## config.mk

```make
export PLATFORM = asap7
export DESIGN_NAME = fifo_port_arbiter
export DESIGN_NICKNAME = d
export VERILOG_FILES = /design/src/rtl/fifo_port_arbiter.sv
export SDC_FILE = /design/constraint.sdc
export NUM_CORES = 1
export LEC_CHECK = 0
export BUFFER_PORTS_ARGS = -buffer_cell BUFx3_ASAP7_75t_R
export CAP_MARGIN = 30
export CORE_MARGIN = 1
export CORE_UTILIZATION = 45
export CORNER = WC
export CTS_BUF_LIST = BUFx8_ASAP7_75t_R
export CTS_CLUSTER_DIAMETER = 20
export DETAILED_ROUTE_END_ITERATION = 8
export PLACE_DENSITY = 0.77
export SETUP_SLACK_MARGIN = 2.0
export SLEW_MARGIN = 20
export SYNTH_ARGS = -nofsm -noshare
export SYNTH_HDL_FRONTEND = slang
export SYNTH_SLANG_ARGS = --single-unit
```

## constraint.sdc

```tcl
# times in ps, capacitances in fF
create_clock -name clk -period 464 [get_ports clk]
set_clock_uncertainty 15 [all_clocks]
set_input_delay 92.8 -clock clk [delete_from_list [all_inputs] [get_ports clk]]
set_output_delay 92.8 -clock clk [all_outputs]
set_load 3 [all_outputs]
```

## src/rtl/fifo_port_arbiter.sv

```systemverilog
// Round-robin write-port arbiter and read sequencer in front of an 8x16 FIFO RAM.
// Keeps its own occupancy count and paces every FIFO access to the RAM's two-cycle operation time.
module fifo_port_arbiter #(
   parameter int NUM_REQ = 4,
   parameter int DATA_W  = 16,
   parameter int DEPTH   = 8,
   parameter int CNT_W   = 4
) (
   input  logic                      clk,
   input  logic                      reset,
   input  logic                      flush,
   input  logic [NUM_REQ-1:0]        wr_req,
   input  logic [NUM_REQ*DATA_W-1:0] wr_data,
   output logic [NUM_REQ-1:0]        wr_ack,
   input  logic                      rd_req,
   output logic                      rd_valid,
   output logic [DATA_W-1:0]         rd_data,
   output logic                      fifo_reset,
   output logic                      fifo_write,
   output logic                      fifo_read,
   output logic [DATA_W-1:0]         fifo_din,
   input  logic [DATA_W-1:0]         fifo_dout,
   output logic [CNT_W-1:0]          count,
   output logic                      full,
   output logic                      empty,
   output logic [2:0]                dbg_state
);

   localparam int PTR_W = (NUM_REQ > 1) ? $clog2(NUM_REQ) : 1;

   typedef enum logic [2:0] {
      S_INIT      = 3'd0,
      S_INIT_WAIT = 3'd1,
      S_IDLE      = 3'd2,
      S_WR        = 3'd3,
      S_RD        = 3'd4,
      S_SETTLE    = 3'd5
   } state_t;

   typedef enum logic {
      OP_READ  = 1'b0,
      OP_WRITE = 1'b1
   } op_t;

   state_t             state, state_d;
   op_t                last_op;
   logic [PTR_W-1:0]   rr_ptr;
   logic [PTR_W-1:0]   grant_q;
   logic [PTR_W-1:0]   grant_idx;
   logic [PTR_W-1:0]   scan_idx;
   logic               grant_found;
   logic               flush_pend;
   logic               from_rd;
   logic               wr_elig, rd_elig;
   logic               take_wr, take_rd, clear_pend;

   // Handshake: requesters hold wr_req (and their wr_data) as a level until wr_ack
   // pulses for one cycle, which is the cycle the data is written; the consumer holds
   // rd_req until rd_valid pulses for one cycle with rd_data. Dropping a request
   // before the grant withdraws it.

   assign full      = (count == CNT_W'(DEPTH));
   assign empty     = (count == '0);
   assign wr_elig   = (|wr_req) && !full;
   assign rd_elig   = rd_req && !empty;
   assign dbg_state = state;

   // First asserted request at or after rr_ptr, wrapping.
   always_comb begin
      grant_found = 1'b0;
      grant_idx   = '0;
      scan_idx    = '0;
      for (int k = 0; k < NUM_REQ; k++) begin
         scan_idx = PTR_W'((int'(rr_ptr) + k) % NUM_REQ);
         if (!grant_found && wr_req[scan_idx]) begin
            grant_found = 1'b1;
            grant_idx   = scan_idx;
         end
      end
   end

   always_comb begin
      state_d    = state;
      take_wr    = 1'b0;
      take_rd    = 1'b0;
      clear_pend = 1'b0;
      case (state)
         S_INIT:      state_d = S_INIT_WAIT;
         S_INIT_WAIT: state_d = S_IDLE;
         S_IDLE: begin
            if (flush_pend) begin
               clear_pend = 1'b1;
               state_d    = S_INIT;
            end else if (wr_elig && rd_elig) begin
               if (last_op == OP_READ) take_wr = 1'b1;
               else                    take_rd = 1'b1;
            end else if (wr_elig) begin
               take_wr = 1'b1;
            end else if (rd_elig) begin
               take_rd = 1'b1;
            end
            if (take_wr) state_d = S_WR;
            if (take_rd) state_d = S_RD;
         end
         S_WR:        state_d = S_SETTLE;
         S_RD:        state_d = S_SETTLE;
         S_SETTLE:    state_d = S_IDLE;
         default:     state_d = S_INIT;
      endcase
   end

   always_ff @(posedge clk or negedge reset) begin
      if (!reset) begin
         state      <= S_INIT;
         count      <= '0;
         rr_ptr     <= '0;
         grant_q    <= '0;
         last_op    <= OP_READ;
         flush_pend <= 1'b0;
         from_rd    <= 1'b0;
         rd_valid   <= 1'b0;
         rd_data    <= '0;
      end else begin
         state   <= state_d;
         from_rd <= (state == S_RD);

         // Cleared while leaving INIT so the count already reads zero in INIT_WAIT.
         if (state == S_INIT)     count <= '0;
         else if (state == S_WR)  count <= count + CNT_W'(1);
         else if (state == S_RD)  count <= count - CNT_W'(1);

         if (take_wr) begin
            grant_q <= grant_idx;
            rr_ptr  <= (grant_idx == PTR_W'(NUM_REQ - 1)) ? '0 : grant_idx + PTR_W'(1);
            last_op <= OP_WRITE;
         end
         if (take_rd) last_op <= OP_READ;

         if (clear_pend) flush_pend <= 1'b0;
         else if (flush) flush_pend <= 1'b1;

         rd_valid <= (state == S_SETTLE) && from_rd;
         if ((state == S_SETTLE) && from_rd) rd_data <= fifo_dout;
      end
   end

   // fifo_reset is gated by reset so it stays low while the block itself is held in reset.
   always_comb begin
      fifo_reset = (state == S_INIT) && reset;
      fifo_write = (state == S_WR);
      fifo_read  = (state == S_RD);
      wr_ack     = '0;
      fifo_din   = '0;
      if (state == S_WR) begin
         wr_ack[grant_q] = 1'b1;
         fifo_din        = wr_data[grant_q*DATA_W +: DATA_W];
      end
   end

endmodule

```

==> results of run 1 <==
-- routing by layer --
| layer | up-vias | routed length [µm] | GRT usage |
|---|---|---|---|
| M1 | 1354 | - | - |
| M7 | - | 0 | 0 |
| M4 | 100 | 105 | 0.0258 |
| M2 | 1726 | 338 | 0.199 |
| M6 | 0 | 0 | 0 |
| M5 | 4 | 102 | 0.0617 |
| M3 | 239 | 448 | 0.172 |
-- cells in the final DEF (no fill, tap or decap), drive strengths merged --
cell type,instances
OR5,1
FA,1
AND3,10
AO32,1
DFFASRHQN,31
AO22,1
AO221,5
AO222,1
OA211,20
BUF,181
NOR2,19
AO21,56
AO31,4
AND4,5
OR3,7
OAI22,1
TIEHI,31
OAI21,2
OA21,4
OR4,2
NAND2,5
AOI21,3
AND2,36
INV,41
OR2,17
NOR3,1
NAND3,3
-- logic make-up after synthesis --
logic type	count (synthesis)	synth area share
other	1	0.00114
buffers and inverters	81	0.157
adder cells (fa/ha/maj)	1	0.00533
flip-flops	31	0.307
AO/OA/AOI/OAI	98	0.273
AND/OR/NAND/NOR	106	0.257
-- critical path, delay by kind of cell, from the launching register on --
kind	cells	cell delay, ps
flip-flops	1	104
buffers and inverters	3	103
AO/OA/AOI/OAI	2	90
AND/OR/NAND/NOR	2	61
-- sequential cells by signal, summed over array words and instances (netlist names) --
register    flops
dbg_state       3
rr_ptr          2
rd_data        16
count           4
from_rd         1
grant_q         2
flush_pend      1
rd_valid        1
last_op         1
-- per-stage QoR --
step           hold slack, ps  total power, mW  cells  cell area (µm²)
2_1_floorplan            49.6            0.374    348             40.5
5_1_grt                  38.1            0.560    555             56.6
4_1_cts                  39.0            0.513    543             54.8
3_3_place_gp             97.2            0.408    525             50.8
6_report                 38.9            0.539    555             56.6
3_5_place_dp             97.6            0.411    525             50.8
-- final timing paths --
check	depth (start not counted)	startpoint	to	slack (ps)
setup / recovery	7	grant_q[0]	fifo_din[15]	-70
max in group asynchronous	2	reset	count[1]	318
setup reg to reg	8	dbg_state[2]	count[1]	-21
min in group asynchronous	2	reset	rd_data[13]	75
hold / removal	2	fifo_dout[0]	rd_data[0]	39
hold reg to reg	2	rd_data[9]	rd_data[9]	98
-- report_power, final --
part | switching (mW) | internal (mW) | total (mW) | leakage, nW
clock | 0.0229 | 0.0353 | 0.0582 | 21.6
sequential | 0.0181 | 0.0746 | 0.0927 | 64.9
combinational | 0.170 | 0.217 | 0.388 | 708
-- timing repair --
action,CTS,global route
resized for setup,40,25
cloned,2,1
setup buffers,8,12
pin swaps,18,16
endpoints found under the setup margin,20,21
-- cell type report --
type	instances	area (µm²)	area share
tie cells	31	1.36	0.0240
repair inverters	1	0.117	0.00206
flip-flops and latches	31	11.8	0.208
well taps	66	1.92	0.0340
multi-input cells	205	21.2	0.375
clock buffers	6	1.05	0.0186
clock inverters	2	0.131	0.00232
repair buffers	175	17.1	0.303
inverters	38	1.88	0.0333
==> results_dict.tcl, run 1 <==
set metrics [dict create \
    status "finished with violations" \
    violations "negative setup slack" \
    floorplan.core_area_um2 81.8 \
    clk_latency_ps 66 \
    dieArea_um2 126 \
    num_rows 33 \
    relSlewSlack 0.376 \
    synth_flop_cell "DFFASRHQNx1" \
    dpl.hpwl_um 715 \
    hold_path_class "in2reg" \
    synth_area_leaders "DFFASRHQNx1, AO21x1, AND2x2" \
    synth_common_cells "AO21x1, AND2x2, INVx1, DFFASRHQNx1, OA211x2" \
    setup_slack_ps -69.8 \
    crit_path_end_kind "primary output" \
    async_reset_ff_frac 1.00 \
    required_ps 356 \
    drive_gt1_frac 0.560 \
    slowest_stage "DFFASRHQNx1" \
    post_drt_wl_per_cell_um 1.79 \
    dr_total_vias 3423 \
    leakagePower_nw 794 \
    grt_pass1_vias 3299 \
    fillCellCount 460 \
    io_buffers 136 \
    synth_top_area_frac 0.307 \
    cts_root_buf "BUFx8" \
    cellPowerDensity_nw_per_um2 9520 \
    cts_max_path_buffers 2 \
    vias_per_cell 6.17 \
    cts_tree "done" \
    ir_drop_mv 2.67 \
    synthCells 318 \
    fp.dieW_um 11.2 \
    area_delta_synth_final_pct 47.7 \
    fin_nets 577 \
    synth_most_common_cell "AO21x1" \
    synth.largest_area_cell "DFFASRHQNx1" \
    ioPinCount 137 \
    grt_overflow 0 \
    crit_top_cell "BUFx6f" \
    rsz0062_at_grt "true" \
    max_stage_delay_ps 104 \
    yosys_register_bits 31 \
    cp_max_fo 5 \
    antenna_left 0 \
    worstPathCellList "BUFx6f -> BUFx6f -> AND2x4 -> AO21x1 -> OR2x2 -> OA211x2 -> BUFx6f" \
    gp_congestion 0.561 \
    initial_core_util 0.468 \
    hold_viol 0 \
    clk_pin_slew_ps 22 \
    yosys_warnings 1 \
    fin_tns_setup_ps -1205 \
    numCtsBuffers 5 \
    syn_avg_cell_area_um2 0.120 \
    htreeDepth 2 \
    startpoint_type "register" \
    slew_viol_final 0 \
    drc 0 \
    grt_max_degree 34 \
    cp.arrival_ps 426 \
    critPathKind "reg2out" \
    tightest_slew_ps 200 \
    finalWirelength_um 995 \
    grt_pass1_wl_um 1500 \
    track_usage 0.0926 \
    clock.fmax_mhz 1870 \
    pre_cts_slack_ps 0.615 \
    drt_iter0_drc 66 \
    die_height_um 11.2 \
    yosysSeqAreaShare 0.307 \
    maxCapViolCount 0 \
    final.min_clock_period_ps 534 \
    fin_util 0.691 \
    postCtsHoldBufs 0 \
    synth_cell_types 35 \
    syn_area_um2 38.3 \
    final.period_utilization 1.15 \
    diodes 0 \
    numClockSinks 31 \
    setup_violations 22 \
    dr.pass1.iters 3 \
]
(Power assumes the default switching activity.)
==> inputs of run 2 (changes only) <==
- PLACE_DENSITY: 0.77 -> 0.76
==> results_dict.tcl, run 2 (same netlist as run 1, synthesis figures left out) <==
set metrics [dict create \
    status "finished with violations" \
    violations "negative setup slack" \
    finalPower_mw 0.528 \
    dr_total_vias 3454 \
    largest_register_ff_count 16 \
    fp.dieW_um 11.2 \
    finalWirelength_um 1000 \
    io_buffers 136 \
    grt_overflow 0 \
    tightest_slew_ps 205 \
    grt_pass1_wl_um 1560 \
    setup_violations 22 \
    cts_tree "done" \
    dpl.hpwl_um 732 \
    place_area_um2 50.9 \
    area_delta_synth_final_pct 46.5 \
    critPathKind "reg2out" \
    leakagePower_nw 786 \
    hold_slack_ps 38.9 \
    cp_max_fo 5 \
    cellPowerDensity_nw_per_um2 9420 \
    track_usage 0.0967 \
    cp.arrival_ps 422 \
    vias_per_cell 6.20 \
    rsz0062_at_grt "true" \
    cts_root_buf "BUFx8" \
    mostFrequentLayoutCell "BUFx3" \
    die_height_um 11.2 \
    floorplan.core_area_um2 81.8 \
    m2_length_um 327 \
    final.period_utilization 1.14 \
    drive_gt1_frac 0.560 \
    dr_wl_m4_um 118 \
    grt_max_degree 34 \
    clk_latency_ps 66 \
    dp_cells 528 \
    r2r-start "dbg_state[2]" \
    initial_core_util 0.468 \
    required_ps 356 \
    mostFrequentLayoutCells "BUFx3, AO21x1, INVx1" \
    min_from "fifo_dout[6]" \
    crit_path_end_kind "primary output" \
    dieArea_um2 126 \
    m3_length_um 463 \
    maxCapViolCount 0 \
    final.min_clock_period_ps 530 \
    numClockSinks 31 \
    top_register "rd_data" \
    drt_iter0_drc 71 \
    pre_cts_slack_ps -2.78 \
    setup_slack_ps -66.0 \
    fin_nets 579 \
    postCtsHoldBufs 0 \
    hold_viol 0 \
    dr.pass1.iters 2 \
    fin_tns_setup_ps -1131 \
    hold_path_class "in2reg" \
    num_rows 33 \
    cp-startpoint "grant_q[0]" \
    slew_viol_final 0 \
    drc 0 \
    fillCellCount 453 \
    gp_congestion 0.569 \
    min_delay_path_depth 2 \
    cts_max_path_buffers 2 \
    ir_drop_mv 2.74 \
    final_area_um2 56.1 \
    relSlewSlack 0.360 \
    clock.fmax_mhz 1890 \
    rrSetupSlack_ps -29 \
    ioPinCount 137 \
    post_drt_wl_per_cell_um 1.80 \
    antenna_left 0 \
    diodes 0 \
    grt_pass1_vias 3344 \
    htreeDepth 2 \
    final_cells 557 \
    fin_util 0.686 \
    numCtsBuffers 5 \
    r2r_cells 8 \
    clk_pin_slew_ps 21 \
    startpoint_type "register" \
]
==> run 2: changes by cell type in the layout (fill, tap and decap cells not counted) <==
| cell | previous run | this run |
|---|---|---|
| AND2x2 | 24 | 29 |
| AND2x4 | 12 | 7 |
| BUFx12f | 2 | 0 |
| BUFx2 | 18 | 21 |
| BUFx3 | 124 | 123 |
| BUFx4f | 1 | 0 |
| BUFx6f | 29 | 31 |
| INVx1 | 32 | 33 |
| INVx3 | 2 | 1 |
| INVx4 | 1 | 2 |
==> run 2: worst max-delay path, cell delays in order (launching register included) <==
cell,delay [ps]
DFFASRHQNx1,99
BUFx3,42
BUFx6f,29
AND2x2,31
AO21x1,33
OR2x2,34
OA211x2,57
BUFx6f,30
==> run 2: where the power goes <==
part / total, mW / internal (mW) / switching, mW
logic: 0.378 / 0.209 / 0.168
clock network: 0.0583 / 0.0353 / 0.0229
registers: 0.0924 / 0.0746 / 0.0177
total: 0.528 / 0.319 / 0.209
==> run 2: area by class of cell <==
type | instances | area [µm²] | area share
clock buffers | 6 | 1.05 | 0.0187
repair inverters | 2 | 0.175 | 0.00312
inverters | 38 | 1.88 | 0.0335
clock inverters | 2 | 0.131 | 0.00234
repair buffers | 176 | 16.9 | 0.302
well taps | 66 | 1.92 | 0.0343
multi-input cells | 205 | 20.9 | 0.373
flip-flops and latches | 31 | 11.8 | 0.209
tie cells | 31 | 1.36 | 0.0242
==> run 2: per-layer routing <==
layer | share of wire | up-vias | GRT usage
M1 | - | 1358 | -
M2 | 0.33 | 1777 | 0.205
M3 | 0.46 | 230 | 0.187
M4 | 0.12 | 89 | 0.0323
M5 | 0.090 | 0 | 0.0509
M6 | 0 | 0 | 0
M7 | 0 | - | 0
==> run 2: path summary, 6_finish.rpt <==
kind	end
min reg2reg	rd_data[9]
max	fifo_din[6]
min in group asynchronous	rd_data[15]
max in group asynchronous	grant_q[0]
min	rd_data[6]
max reg2reg	count[1]
==> run 2: timing repair <==
action | 4_1_cts | 5_1_grt
setup endpoints to repair | 20 | 23
setup buffers | 14 | 3
pin swaps | 19 | 12
gates cloned | 4 | 0
resized for setup | 48 | 11
